### config.mk
export PLATFORM = asap7
export DESIGN_NAME = ps2_host_tx
export DESIGN_NICKNAME = d
export VERILOG_FILES = /design/src/rtl/ps2_host_tx.sv
export SDC_FILE = /design/constraint.sdc
export NUM_CORES = 1
export LEC_CHECK = 0
export ABC_AREA = 1
export BUFFER_PORTS_ARGS = -buffer_cell BUFx2_ASAP7_75t_R
export CAP_MARGIN = 20
export CORE_MARGIN = 2.5
export CORE_UTILIZATION = 33
export CORNER = BC
export CTS_CLUSTER_DIAMETER = 30
export DETAILED_ROUTE_END_ITERATION = 16
export GPL_TIMING_DRIVEN = 1
export SLEW_MARGIN = 15
export SYNTH_ARGS = -nofsm -noshare
export SYNTH_HDL_FRONTEND = slang
export SYNTH_SLANG_ARGS = --single-unit
### constraint.sdc
# times in ps, capacitances in fF
create_clock -name i_clk -period 250 [get_ports i_clk]
set_clock_uncertainty 15 [all_clocks]
set_input_delay 62.5 -clock i_clk [delete_from_list [all_inputs] [get_ports i_clk]]
set_output_delay 62.5 -clock i_clk [all_outputs]
set_load 2 [all_outputs]
### src/rtl/ps2_host_tx.sv
// rtl/ps2_host_tx.sv - PS/2 host-to-device command byte transmitter
// Inhibits the bus, issues a request-to-send, then clocks out an odd-parity frame on device clock falls.
module ps2_host_tx #(
    parameter int INHIBIT_CYCLES = 5000,
    parameter int TIMEOUT_CYCLES = 750000,
    parameter int SYNC_STAGES    = 2
) (
    input  logic       i_clk,
    input  logic       i_rst,
    input  logic [7:0] i_tx_data,
    input  logic       i_tx_start,
    output logic       o_tx_busy,
    output logic       o_tx_done,
    output logic       o_ack_ok,
    output logic       o_tx_error,
    input  logic       i_ps2_clk_in,
    input  logic       i_ps2_data_in,
    output logic       o_ps2_clk_drive_low,
    output logic       o_ps2_data_drive_low
);
    localparam int CNT_MAX = (TIMEOUT_CYCLES > INHIBIT_CYCLES) ? TIMEOUT_CYCLES : INHIBIT_CYCLES;
    localparam int CNT_W   = $clog2(CNT_MAX + 1);
    localparam logic [CNT_W-1:0] INH_LAST = CNT_W'(INHIBIT_CYCLES - 1);
    localparam logic [CNT_W-1:0] TO_LAST  = CNT_W'(TIMEOUT_CYCLES - 1);

    typedef enum logic [2:0] {
        S_IDLE,
        S_INHIBIT,
        S_REQ,
        S_SEND,
        S_ACK,
        S_WAIT_IDLE
    } state_t;

    state_t r_state;
    state_t w_next;

    logic [SYNC_STAGES-1:0] r_clk_sync;
    logic [SYNC_STAGES-1:0] r_data_sync;
    logic                   r_clk_prev;
    logic [7:0]             r_data;
    logic [3:0]             r_bit_idx;
    logic [CNT_W-1:0]       r_cnt;
    logic                   r_clk_low;
    logic                   r_data_low;
    logic                   r_tx_done;
    logic                   r_tx_error;
    logic                   r_ack_ok;

    logic       w_clk_s;
    logic       w_data_s;
    logic       w_fall;
    logic       w_line_idle;
    logic       w_counting;
    logic       w_timeout;
    logic       w_accept;
    logic [9:0] w_frame;

    assign w_clk_s     = r_clk_sync[SYNC_STAGES-1];
    assign w_data_s    = r_data_sync[SYNC_STAGES-1];
    assign w_fall      = r_clk_prev & ~w_clk_s;
    assign w_line_idle = w_clk_s & w_data_s;
    assign w_frame     = {1'b1, ~^r_data, r_data};
    // A request arriving in the done cycle is dropped so the receiver sees at least one idle cycle.
    assign w_accept    = (r_state == S_IDLE) && i_tx_start && !r_tx_done;
    assign w_counting  = (r_state == S_SEND) || (r_state == S_ACK) || (r_state == S_WAIT_IDLE);
    assign w_timeout   = w_counting && !w_fall && (r_cnt == TO_LAST);

    assign o_tx_busy            = (r_state != S_IDLE);
    assign o_tx_done            = r_tx_done;
    assign o_tx_error           = r_tx_error;
    assign o_ack_ok             = r_ack_ok;
    assign o_ps2_clk_drive_low  = r_clk_low;
    assign o_ps2_data_drive_low = r_data_low;

    always_ff @(posedge i_clk) begin
        if (i_rst) begin
            r_state <= S_IDLE;
        end else begin
            r_state <= w_next;
        end
    end

    always_comb begin
        w_next = r_state;
        case (r_state)
            S_IDLE:      if (w_accept) w_next = S_INHIBIT;
            S_INHIBIT:   if (r_cnt == INH_LAST) w_next = S_REQ;
            S_REQ:       w_next = S_SEND;
            S_SEND: begin
                if (w_timeout) w_next = S_IDLE;
                else if (w_fall && (r_bit_idx == 4'd9)) w_next = S_ACK;
            end
            S_ACK: begin
                if (w_timeout) w_next = S_IDLE;
                else if (w_fall) w_next = S_WAIT_IDLE;
            end
            S_WAIT_IDLE: if (w_line_idle || w_timeout) w_next = S_IDLE;
            default:     w_next = S_IDLE;
        endcase
    end

    always_ff @(posedge i_clk) begin
        if (i_rst) begin
            r_clk_sync  <= '1;
            r_data_sync <= '1;
            r_clk_prev  <= 1'b1;
            r_data      <= '0;
            r_bit_idx   <= '0;
            r_cnt       <= '0;
            r_clk_low   <= 1'b0;
            r_data_low  <= 1'b0;
            r_tx_done   <= 1'b0;
            r_tx_error  <= 1'b0;
            r_ack_ok    <= 1'b0;
        end else begin
            r_clk_sync  <= {r_clk_sync[SYNC_STAGES-2:0], i_ps2_clk_in};
            r_data_sync <= {r_data_sync[SYNC_STAGES-2:0], i_ps2_data_in};
            r_clk_prev  <= w_clk_s;
            r_tx_done   <= 1'b0;
            r_tx_error  <= 1'b0;
            case (r_state)
                S_IDLE: begin
                    if (w_accept) begin
                        r_data    <= i_tx_data;
                        r_cnt     <= '0;
                        r_clk_low <= 1'b1;
                        r_ack_ok  <= 1'b0;
                    end
                end
                S_INHIBIT: begin
                    r_cnt <= r_cnt + 1'b1;
                    if (r_cnt == INH_LAST) begin
                        r_cnt      <= '0;
                        r_data_low <= 1'b1;
                    end
                end
                S_REQ: begin
                    r_clk_low <= 1'b0;
                    r_bit_idx <= '0;
                    r_cnt     <= r_cnt + 1'b1;
                end
                S_SEND, S_ACK, S_WAIT_IDLE: begin
                    if ((r_state == S_WAIT_IDLE) && w_line_idle) begin
                        r_tx_done <= 1'b1;
                    end else if (w_timeout) begin
                        r_clk_low  <= 1'b0;
                        r_data_low <= 1'b0;
                        r_tx_error <= 1'b1;
                    end else if (w_fall) begin
                        r_cnt <= '0;
                        if (r_state == S_SEND) begin
                            r_data_low <= ~w_frame[r_bit_idx];
                            r_bit_idx  <= r_bit_idx + 1'b1;
                        end
                        if (r_state == S_ACK) r_ack_ok <= ~w_data_s;
                    end else begin
                        r_cnt <= r_cnt + 1'b1;
                    end
                end
                default: ;
            endcase
        end
    end
endmodule

### asap7_excerpts/config.mk
# Some lines of asap7/config.mk
# The design's config.mk overrides what is set with ?=.
export DONT_USE_CELLS          = *x1p*_ASAP7* *xp*_ASAP7*
export DONT_USE_CELLS          += SDF* ICG*
export IO_PLACER_H             ?= M4
export IO_PLACER_V             ?= M5
export PLACE_DENSITY ?= 0.60
export MIN_ROUTING_LAYER       ?= M2
export MIN_CLK_ROUTING_LAYER   ?= M4
export MAX_ROUTING_LAYER       ?= M7
### asap7_excerpts/tech.lef
# Some lines of asap7/lef/asap7_tech_1x_201209.lef
LAYER M2
  TYPE ROUTING ;
  DIRECTION HORIZONTAL ;
  WIDTH 0.018 ;
  PITCH 0.045 0.036 ;
END M2
LAYER M3
  TYPE ROUTING ;
  DIRECTION VERTICAL ;
  PITCH 0.036 ;
  WIDTH 0.018 ;
END M3
LAYER M4
  TYPE ROUTING ;
  DIRECTION HORIZONTAL ;
  PITCH 0.048 ;
  WIDTH 0.024 ;
END M4
LAYER M5
  TYPE ROUTING ;
  DIRECTION VERTICAL ;
  PITCH 0.048 ;
  WIDTH 0.024 ;
END M5
LAYER M6
  TYPE ROUTING ;
  DIRECTION HORIZONTAL ;
  PITCH 0.064 ;
  WIDTH 0.032 ;
END M6
LAYER M7
  TYPE ROUTING ;
  DIRECTION VERTICAL ;
  PITCH 0.064 ;
  WIDTH 0.032 ;
  TYPE ROUTING ;
  DIRECTION VERTICAL ;
END M7
# Some lines of asap7/lef/asap7sc7p5t_28_R_1x_220121a.lef
SITE asap7sc7p5t
  CLASS CORE ;
  SIZE 0.054 BY 0.270 ;
END asap7sc7p5t
### asap7_excerpts/setRC.tcl
# Some lines of asap7/setRC.tcl
# Resistance in kohm and capacitance in fF, per um of wire. Final timing uses extracted values instead.
set_layer_rc -layer M2 -resistance 4.62311E-02 -capacitance 1.84542E-01
set_layer_rc -layer M3 -resistance 3.63251E-02 -capacitance 1.53955E-01
set_layer_rc -layer M4 -resistance 2.03083E-02 -capacitance 1.89434E-01
set_layer_rc -layer M5 -resistance 1.93005E-02 -capacitance 1.71593E-01
set_layer_rc -layer M6 -resistance 1.18619E-02 -capacitance 1.76146E-01
set_layer_rc -layer M7 -resistance 1.25311E-02 -capacitance 1.47030E-01
set_wire_rc -signal -resistance 3.23151E-02 -capacitance 1.73323E-01
set_wire_rc -clock -resistance 5.13971E-02 -capacitance 1.44549E-01
### asap7_excerpts/cells.lib
/* An excerpt, not the whole library; the values are those that the flow read. It holds, for a
   selection of cell families, the type with the most instances after synthesis of run 1. Some cells
   of the worst setup path after layout of run 1 are included. Delay tables are given for some arcs
   of that path. Of an arc's conditions, only those that set its delay on the path are kept. Further
   tables are examples, with their first few index points only. All files have the units and
   conditions of the first. Everything else is left out. */
/* asap7/lib/NLDM/asap7sc7p5t_AO_RVT_FF_nldm_211120.lib.gz */
library (asap7sc7p5t_AO_RVT_FF_nldm_211120) {
  delay_model : table_lookup;
  capacitive_load_unit (1,ff);
  leakage_power_unit : "1pW";
  time_unit : "1ps";
  voltage_unit : "1V";
  nom_temperature : 0;
  nom_voltage : 0.77;
  operating_conditions (PVT_0P77V_0C) {
    process : 1;
    temperature : 0;
    voltage : 0.77;
  }
  lu_table_template (delay_template_7x7_x1) {
    variable_1 : input_net_transition;
    variable_2 : total_output_net_capacitance;
  }
  cell (AO21x1_ASAP7_75t_R) {
    area : 0.08748;
    pin (Y) {
      direction : output;
      function : "(A1 * A2) + (B)";
      timing () {
        related_pin : "B";
        timing_sense : positive_unate;
        timing_type : combinational;
        when : "(!A1 * A2)";
        cell_rise (delay_template_7x7_x1) {
          index_1 ("5, 10, 20, 40, 80, 160, 320");
          index_2 ("0.72, 1.44, 2.88, 5.76, 11.52, 23.04, 46.08");
          values ( \
            "10.343, 12.4777, 16.3956, 24.0208, 39.1377, 69.298, 129.574", \
            "11.8318, 13.9384, 17.8686, 25.4949, 40.6422, 70.8095, 131.094", \
            "13.9533, 16.1035, 20.0729, 27.7224, 42.8609, 73.0289, 133.312", \
            "16.7949, 18.9545, 22.9151, 30.5959, 45.7958, 75.9679, 136.258", \
            "20.3276, 22.5761, 26.5879, 34.2678, 49.4493, 79.7124, 140.036", \
            "24.4726, 26.9243, 31.0385, 38.7229, 53.9251, 84.197, 144.622", \
            "28.6874, 31.5124, 35.9731, 43.7917, 58.9716, 89.3005, 149.705" \
          );
        }
      }
    }
    pin (A1) {
      direction : input;
      capacitance : 0.620008;
      rise_capacitance : 0.620008;
      fall_capacitance : 0.611597;
    }
    pin (A2) {
      direction : input;
      capacitance : 0.634173;
      rise_capacitance : 0.634173;
      fall_capacitance : 0.634001;
    }
    pin (B) {
      direction : input;
      capacitance : 0.634463;
      rise_capacitance : 0.626818;
      fall_capacitance : 0.634463;
    }
  }
  cell (AOI21x1_ASAP7_75t_R) {
    area : 0.11664;
    leakage_power () {
      value : 80.7926;
    }
    pin (Y) {
      direction : output;
      function : "(!A1 * !B) + (!A2 * !B)";
    }
    pin (A1) {
      direction : input;
      capacitance : 1.23979;
      rise_capacitance : 1.22328;
      fall_capacitance : 1.23979;
    }
    pin (A2) {
      direction : input;
      capacitance : 1.08977;
      rise_capacitance : 1.08884;
      fall_capacitance : 1.08977;
    }
    pin (B) {
      direction : input;
      capacitance : 1.24162;
      rise_capacitance : 1.24162;
      fall_capacitance : 1.23913;
    }
  }
}
/* asap7/lib/NLDM/asap7sc7p5t_INVBUF_RVT_FF_nldm_220122.lib.gz */
library (asap7sc7p5t_INVBUF_RVT_FF_nldm_211120) {
  cell (INVx1_ASAP7_75t_R) {
    area : 0.04374;
    leakage_power () {
      value : 32.6162;
    }
    pin (Y) {
      direction : output;
      function : "!A";
    }
    pin (A) {
      direction : input;
      capacitance : 0.683716;
      rise_capacitance : 0.683678;
      fall_capacitance : 0.683716;
    }
  }
}
/* asap7/lib/NLDM/asap7sc7p5t_SIMPLE_RVT_FF_nldm_211120.lib.gz */
library (asap7sc7p5t_SIMPLE_RVT_FF_nldm_250407) {
  lu_table_template (delay_template_7x7) {
    variable_1 : input_net_transition;
    variable_2 : total_output_net_capacitance;
  }
  cell (NAND2x1_ASAP7_75t_R) {
    area : 0.08748;
    cell_leakage_power : 73.0228;
    leakage_power () {
      value : 73.0228;
    }
    pin (Y) {
      direction : output;
      function : "(!A) + (!B)";
      timing () {
        related_pin : "B";
        timing_sense : negative_unate;
        timing_type : combinational;
        cell_fall (delay_template_7x7) {
          index_1 ("5, 10, 20, 40, 80, 160, 320");
          index_2 ("0.72, 1.44, 2.88, 5.76, 11.52, 23.04, 46.08");
          values ( \
            "5.07962, 6.60964, 9.56679, 15.401, 26.994, 50.1675, 96.4414", \
            "6.2146, 8.04685, 11.0664, 16.9149, 28.5445, 51.6913, 98.0291", \
            "7.52647, 9.95867, 13.8238, 19.9753, 31.6101, 54.7895, 101.113", \
            "9.01385, 12.2779, 17.3905, 25.3686, 37.7962, 60.9974, 107.375", \
            "10.4924, 14.7092, 21.5665, 32.2384, 48.427, 73.4517, 119.847", \
            "11.2839, 16.9624, 26.0131, 40.2937, 61.8858, 94.5008, 144.766", \
            "10.0819, 17.6799, 29.8127, 48.5209, 77.6413, 121.129, 186.739" \
          );
        }
      }
    }
    pin (A) {
      direction : input;
      capacitance : 1.07898;
      rise_capacitance : 1.07898;
      fall_capacitance : 1.04531;
    }
    pin (B) {
      direction : input;
      capacitance : 1.08055;
      rise_capacitance : 1.07894;
      fall_capacitance : 1.08055;
    }
  }
  cell (NOR2x1_ASAP7_75t_R) {
    area : 0.08748;
    cell_leakage_power : 45.8729;
    leakage_power () {
      value : 45.8729;
    }
    pin (Y) {
      direction : output;
      function : "(!A * !B)";
    }
    pin (A) {
      direction : input;
      capacitance : 1.08944;
      rise_capacitance : 1.05275;
      fall_capacitance : 1.08944;
    }
    pin (B) {
      direction : input;
      capacitance : 1.10419;
      rise_capacitance : 1.10419;
      fall_capacitance : 1.10223;
    }
  }
  cell (OR3x1_ASAP7_75t_R) {
    area : 0.08748;
    pin (Y) {
      direction : output;
      function : "(A) + (B) + (C)";
      timing () {
        related_pin : "B";
        timing_sense : positive_unate;
        timing_type : combinational;
        cell_fall (delay_template_7x7) {
          index_1 ("5, 10, 20, 40, 80, 160, 320");
          index_2 ("0.72, 1.44, 2.88, 5.76, 11.52, 23.04, 46.08");
          values ( \
            "19.2169, 21.7814, 26.0397, 33.4254, 47.1044, 73.8192, 127.044", \
            "20.2748, 22.8326, 27.0857, 34.4821, 48.1633, 74.8882, 128.115", \
            "22.4748, 25.0305, 29.2927, 36.6892, 50.3726, 77.0935, 130.352", \
            "25.9875, 28.6273, 33.0291, 40.5594, 54.3197, 81.0686, 134.302", \
            "31.447, 34.216, 38.7115, 46.3394, 60.2711, 87.1582, 140.417", \
            "40.3625, 43.3191, 47.9924, 55.8124, 69.782, 96.7108, 150.181", \
            "54.7927, 58.0733, 63.2417, 71.4313, 85.6963, 112.686, 165.906" \
          );
        }
      }
    }
    pin (A) {
      direction : input;
      capacitance : 0.653695;
      rise_capacitance : 0.653695;
      fall_capacitance : 0.652467;
    }
    pin (B) {
      direction : input;
      capacitance : 0.613187;
      rise_capacitance : 0.60146;
      fall_capacitance : 0.613187;
    }
    pin (C) {
      direction : input;
      capacitance : 0.646268;
      rise_capacitance : 0.633163;
      fall_capacitance : 0.646268;
    }
  }
}
/* asap7/lib/NLDM/asap7sc7p5t_SEQ_RVT_FF_nldm_220123.lib */
library (asap7sc7p5t_SEQ_RVT_FF_nldm_220123) {
  power_lut_template (passive_power_template_7x1) {
    variable_1 : input_transition_time;
  }
  cell (DFFHQNx1_ASAP7_75t_R) {
    area : 0.2916;
    leakage_power () {
      value : 150.698;
    }
    pin (QN) {
      direction : output;
      function : "IQN";
    }
    pin (CLK) {
      direction : input;
      capacitance : 0.52201;
      rise_capacitance : 0.517449;
      fall_capacitance : 0.52201;
      internal_power () {
        when : "(!D * !QN)";
        fall_power (passive_power_template_7x1) {
          index_1 ("5, 10");
          values ( \
            "0.729938, 0.724046" \
          );
        }
      }
    }
    pin (D) {
      direction : input;
      capacitance : 0.62135;
      rise_capacitance : 0.62135;
      fall_capacitance : 0.619256;
    }
    ff (IQN,IQNN) {
      clocked_on : "CLK";
      next_state : "!D";
    }
  }
}
# Use of the excerpt's cells after synthesis of run 1
# synth_cells_by_type
lib_cell,count,area_um2
NAND2x1,64,5.599
INVx1,51,2.231
DFFHQNx1,45,13.122
NOR2x1,45,3.937
AOI21x1,32,3.732
AO21x1,7,0.612
OR3x1,1,0.087
other types (24),165,20.616
all cells,410,49.936

# Worst setup path after layout of run 1, arc by arc
# With extracted wires. A load is pins plus wire; the timer also models wire resistance, so a delay can differ from the table's value at that load.
# layout_launch
kind,register to register
launch_clk_at_ps,44.8
# layout_arcs
lib_cell,pins,edges,input_wire_delay_ps,in_slew_ps,fanout,output_load_fF,arc_delay_ps,out_arrival_ps
DFFHQNx2,CLK -> QN,rise -> fall,0.0,23.1,7,7.78,58.4,103.2
BUFx3,A -> Y,fall -> fall,0.8,35.4,2,1.31,20.2,124.2
OR3x1,B -> Y,fall -> fall,0.1,6.7,3,3.09,26.8,151.1
NOR2x1,B -> Y,fall -> rise,0.2,20.6,2,1.72,12.9,164.2
NOR2x1,A -> Y,rise -> fall,0.1,16.7,2,2.08,13.7,178.0
NAND2x1,B -> Y,fall -> rise,0.2,16.4,2,3.00,16.3,194.4
AO21x1,B -> Y,rise -> rise,0.2,24.3,2,2.68,20.0,214.6
BUFx6f,A -> Y,rise -> rise,0.2,19.6,15,20.08,21.6,236.4
NAND2x1,B -> Y,rise -> fall,5.2,30.4,1,1.44,11.1,252.8
AOI21x1,A1 -> Y,fall -> rise,0.1,14.6,1,0.84,9.1,262.0
# layout_capture
t_arrival_ps,262.1
t_required_ps,268.4
slack_ps,6.3

==> impl_metrics.yaml, run 1 <==
finish:
  diodes: 0
  syn2layout_area_growth_pct: 13.7
  final_util: 0.390
  nets: 470
  final_cell_mix: "63 x NAND2x1, 51 x INVx1, 45 x NOR2x1"
  drive_above_1_share: 0.332
  final_common_cell: "NAND2x1"
sta:
  worstMarginPinSlew_ps: 94.3
  post-route-period-util: 0.975
  relSlewSlack: 0.705
  rsz0062_at_grt: "no"
  fmax_mhz: 4100
  setup_tns_ps: 0
  final.min_clock_period_ps: 244
  setup_viol: 0
  maxSlewViolCount: 0
  setup_ws_ps: 6.31
  finalHoldViolCount: 0
global_route:
  grt_max_degree: 24
  track_usage: 0.0367
  grt_overflow: 0
  grt_pass1_vias: 3140
  grt_pass1_wl_um: 1460
synthesis:
  synthDistinctLibCells: 31
  syn_nets: 423
  yosysSeqAreaShare: 0.263
  synth_cells: 410
  postSynthAreaPerCell_um2: 0.122
  ys_warn_count: 1
  ys_seq_elements: 45
  syn_area_um2: 49.9
placement:
  post-place-ws_ps: 0.164
  routabilityCongestion: 0.512
  portBuffers: 18
  hpwl_um: 707
power_and_ir_drop:
  p_int_mw: 0.685
  switching_power_mw: 0.559
  p_comb_frac: 0.555
  netSwitchingFraction: 0.449
  power_density_mw_per_mm2: 21900
  p_seq_frac: 0.303
  p_leak_nw: 37.0
  clock_power_share: 0.142
  irDropWorstVdd_mv: 5.06
route:
  drc_errors: 0
  wl_per_cell_um: 1.65
  vias_per_cell: 5.90
  drt-pass1-iter-count: 3
  drt_iter0_drc: 63
  drtAntennaViolNets: 0
  m3WireLength_um: 462
  drt-total-wl_um: 899
  dr_wl_m4_um: 33
  vias: 3222
  m2Wirelength_um: 386
hold_path:
  hold_path.class: "in2reg"
  min_from: "i_rst"
outcome:
  outcome: "finished, final reports clean"
floorplanning:
  initial_core_util: 0.343
  coreArea_um2: 146
  placementRows: 44
  die_area_um2: 299
  die_x_um: 17.3
  chipHeight_um: 17.3
  pin_count: 19
worst_setup_path:
  r2r_slack_ps: 6
  crit_fanout: 15
  cp-startpoint: "r_state[0]"
  worstSetupPathType: "reg2reg"
  crit_path_start_kind: "flip-flop"
  cp.arrival_ps: 262
  cp-end-kind: "flip-flop"
  r2r-start: "r_state[0]"
  required_ps: 268
clocking:
  worstSkewPairLatency_ps: 46
  clkSinkCount: 45
  clockBufferDepth: 2
  cts_root_buffer: "BUFx4"
  cts_hold_buffers: 0
  cts_tree: "done"
  cts_made_buffers: 5
  clkTransAtPathRegs_ps: 23
  htree_num_levels: 2
job:
  cap_viol_max_count: 0
## timing repair
item,CTS,global route
resized for setup,2,3
setup endpoints to repair,15,20
pin swaps,0,1
setup buffers,0,6
endpoints found under the hold margin,0,0
## layer usage
metal / part of all wire / track usage
M2: 0.43 / 0.0799
M3: 0.51 / 0.0782
M4: 0.037 / 0.00897
M5: 0.019 / 0.00829
M6: 0 / 0
M7: 0 / 0
## power groups by stage
stage	Clock (mW)	Combinational (mW)	Sequential, mW
after floorplan	0	0.618	0.367
after global placement	0	0.666	0.385
after detailed placement	0	0.668	0.386
after CTS	0.181	0.672	0.377
after global routing	0.189	0.721	0.379
final	0.176	0.691	0.377
## state kept, by name (all words and copies together) (netlist names), 2 cells and up
register	flops
r_clk_sync	2
r_cnt	20
r_state	3
r_data	8
r_bit_idx	4
r_data_sync	2
## through the flow
| step | area [um^2] | power [mW] | cells | hold slack, ps |
|---|---|---|---|---|
| final | 56.8 | 1.24 | 546 | 13.3 |
| after global routing | 56.8 | 1.29 | 546 | 11.5 |
| after CTS | 56.1 | 1.23 | 540 | 12.0 |
| after detailed placement | 55.0 | 1.05 | 532 | 15.6 |
| after global placement | 55.0 | 1.05 | 532 | 15.6 |
| after floorplan | 49.9 | 0.985 | 410 | 15.4 |
## cell usage after synthesis
cell	count	share of area
AND4x1	2	0.0041
INVx1	51	0.045
NAND2x1	64	0.11
DFFHQNx1	45	0.26
OR4x1	1	0.0020
AND2x2	13	0.023
INVx3	1	0.0015
BUFx6f	5	0.015
OA21x2	16	0.033
XOR2x2	21	0.067
NOR2x2	6	0.018
INVx2	2	0.0023
AOI21x1	32	0.075
AOI211x1	1	0.0035
AND3x1	11	0.019
BUFx12f	1	0.0053
BUFx4f	2	0.0047
NOR3x1	2	0.0064
INVx4	1	0.0018
XNOR2x2	4	0.013
OR5x1	1	0.0023
AO21x1	7	0.012
NAND2x2	4	0.012
OAI21x1	18	0.042
OR3x1	1	0.0018
OR2x2	7	0.012
BUFx2	12	0.018
NOR2x1	45	0.079
OA211x2	4	0.0093
NAND3x1	29	0.093
NOR3x2	1	0.0058
## area by class of cell
type | count | area [um^2]
inverters | 55 | 2.52
clock inverters | 3 | 0.583
repair buffers | 60 | 5.16
well taps | 88 | 2.57
flip-flops and latches | 45 | 13.2
clock buffers | 5 | 0.510
fillers | 757 | 88.9
multi-input cells | 290 | 32.3
## path summary, 6_finish.rpt
kind                                            end  cells after the start
worst max register to register            r_cnt[18]                      9
worst min register to register        r_clk_sync[1]                      1
worst max-delay path                      r_cnt[18]                      9
worst min-delay path            o_ps2_clk_drive_low                      2
## cell families (layout without fill, tap and decap cells)
| family | after synthesis | in the layout | share of synthesized area |
|---|---|---|---|
| AOI/OAI and AO/OA | 78 | 78 | 0.175 |
| xor gates and xnor gates | 25 | 25 | 0.0803 |
| buffers and inverters | 75 | 123 | 0.0923 |
| DFF | 45 | 45 | 0.263 |
| and+or+nand+nor | 187 | 187 | 0.390 |
## critical path, cell delays in order (launching register included)
cell      delay [ps]
DFFHQNx2          58
BUFx3             20
OR3x1             27
NOR2x1            13
NOR2x1            14
NAND2x1           16
AO21x1            20
BUFx6f            22
NAND2x1           11
AOI21x1            9
Power figures use the tool's default switching activity.
==> run 2: changes to the inputs <==
--- a/config.mk
+++ b/config.mk
@@ -8,12 +8,15 @@
 export ABC_AREA = 1
 export BUFFER_PORTS_ARGS = -buffer_cell BUFx2_ASAP7_75t_R
 export CAP_MARGIN = 20
+export CELL_PAD_IN_SITES_DETAIL_PLACEMENT = 2
+export CELL_PAD_IN_SITES_GLOBAL_PLACEMENT = 2
 export CORE_MARGIN = 2.5
 export CORE_UTILIZATION = 33
 export CORNER = BC
 export CTS_CLUSTER_DIAMETER = 30
 export DETAILED_ROUTE_END_ITERATION = 16
 export GPL_TIMING_DRIVEN = 1
+export PLACE_DENSITY_LB_ADDON = 0.1
 export SLEW_MARGIN = 15
 export SYNTH_ARGS = -nofsm -noshare
 export SYNTH_HDL_FRONTEND = slang
==> impl_metrics.yaml, run 2 (synthesis gave the netlist of run 1 again) <==
worst_setup_path:
  r2r-start: "r_state[0]"
  r2r_slack_ps: 6
  cp_cell_sequence: "BUFx3, INVx1, AND3x1, OAI21x1, BUFx3, NAND2x2, NOR2x2, INVx6, NAND3x1, AOI21x1"
  cp-end-kind: "flip-flop"
  cp_common_cell: "BUFx3"
  cp.arrival_ps: 261
  required_ps: 267
  crit_fanout: 17
  crit_path_start_kind: "flip-flop"
  cp_num_buf_inv: 4
  reg2reg_to: "r_cnt[10]"
  max_stage_delay_ps: 53
  cp_num_cells: 10
  reg2reg_depth: 10
  critPathSlowestCell: "DFFHQNx2"
  endpoint: "r_cnt[10]"
  cp-startpoint: "r_state[0]"
  worstSetupPathType: "reg2reg"
  cp_top_family: "buffers and inverters"
route:
  wl_per_cell_um: 1.89
  drt-total-wl_um: 1040
  m3WireLength_um: 545
  drt-pass1-iter-count: 2
  m2Wirelength_um: 448
  vias_per_cell: 5.89
  dr_wl_m4_um: 32
  drt_iter0_drc: 43
  drc_errors: 0
  vias: 3241
  drtAntennaViolNets: 0
finish:
  largest_register: "r_cnt"
  final_common_cell: "NAND2x1"
  fin_cells: 550
  syn2layout_area_growth_pct: 14.2
  drive_above_1_share: 0.338
  nets: 475
  diodes: 0
  largest_reg_flops: 20
  reg_top3: "r_cnt x20, r_data x8, r_bit_idx x4"
  final_util: 0.391
  final_cell_mix: "63 x NAND2x1, 51 x INVx1, 45 x NOR2x1, 45 x BUFx3, 43 x DFFHQNx1"
power_and_ir_drop:
  irDropWorstVdd_mv: 3.94
  power_density_mw_per_mm2: 22200
  finalPower_mw: 1.27
  p_leak_nw: 37.4
sta:
  relSlewSlack: 0.710
  worst_hold_slack_ps: 14.2
  setup_viol: 0
  worstMarginPinSlew_ps: 92.9
  post-route-period-util: 0.975
  final.min_clock_period_ps: 244
  fmax_mhz: 4100
  finalHoldViolCount: 0
  rsz0062_at_grt: "yes"
  setup_tns_ps: 0
  maxSlewViolCount: 0
clocking:
  worstSkewPairLatency_ps: 45
  clkTransAtPathRegs_ps: 20
  cts_made_buffers: 5
  clkSinkCount: 45
  htree_num_levels: 2
  cts_hold_buffers: 0
  cts_root_buffer: "BUFx4"
  cts_tree: "done"
  clockBufferDepth: 2
global_route:
  grt_pass1_vias: 3376
  grt_overflow: 0
  grt_max_degree: 27
  grt_pass1_wl_um: 1680
  track_usage: 0.0436
placement:
  hpwl_um: 852
  portBuffers: 18
  placed_cells: 535
  routabilityCongestion: 0.513
hold_path:
  hold_path.class: "in2reg"
floorplanning:
  chipHeight_um: 17.3
  die_x_um: 17.3
  placementRows: 44
  coreArea_um2: 146
  pin_count: 19
  die_area_um2: 299
  initial_core_util: 0.343
job:
  cap_viol_max_count: 0
outcome:
  outcome: "finished, final reports clean"
==> run 2: cell count changes in the layout (fill, tap and decap cells not counted), sizes merged <==
cell	change
CKINVDC	-1
INV	-1
BUF	+6
==> run 2: worst min path at each step <==
stage	to	slack, ps	cells past startpoint	from
after floorplan	r_clk_sync[1]	15	1	r_clk_sync[0]
after global placement	r_clk_sync[1]	16	1	r_clk_sync[0]
after detailed placement	r_clk_sync[1]	16	1	r_clk_sync[0]
after CTS	r_data_sync[0]	13	2	i_ps2_data_in
after global routing	r_data_sync[0]	12	2	i_ps2_data_in
final	r_data_sync[0]	14	2	i_ps2_data_in
==> run 2: layer usage <==
metal,vias up,part of all wire,global-route usage
M4,17,0.031,0.0133
M6,0,0,0
M5,0,0.016,0.00976
M1,1391,-,-
M3,46,0.52,0.0954
M2,1787,0.43,0.0903
M7,-,0,0
==> run 2: final cells by class <==
class                      instances  area, um^2
clock buffer                       6       0.744
clock inverter                     1      0.0729
fill                             906        88.6
inverter                          55        2.54
multi-input combinational        290        32.4
sequential                        45        13.2
tap                               88        2.57
timing repair buffer              65        5.54
==> run 2: what timing repair did <==
action | 4_1_cts | 5_1_grt
setup endpoints to repair | 0 | 19
resized for setup | 0 | 6
setup buffers | 0 | 8
==> run 2: report_power, final <==
group | switching, mW | total, mW | internal (mW)
combinational | 0.419 | 0.725 | 0.307
sequential | 0.0375 | 0.370 | 0.332
clock | 0.0959 | 0.173 | 0.0774
==> run 2: through the flow <==
step           instance area [um^2]  worst slack (ps)
5_1_grt                        57.0             -2.09
3_3_place_gp                   55.2              3.93
3_5_place_dp                   55.2              2.32
4_1_cts                        56.1             0.198
6_report                       57.0              6.18
2_1_floorplan                  49.9              12.7
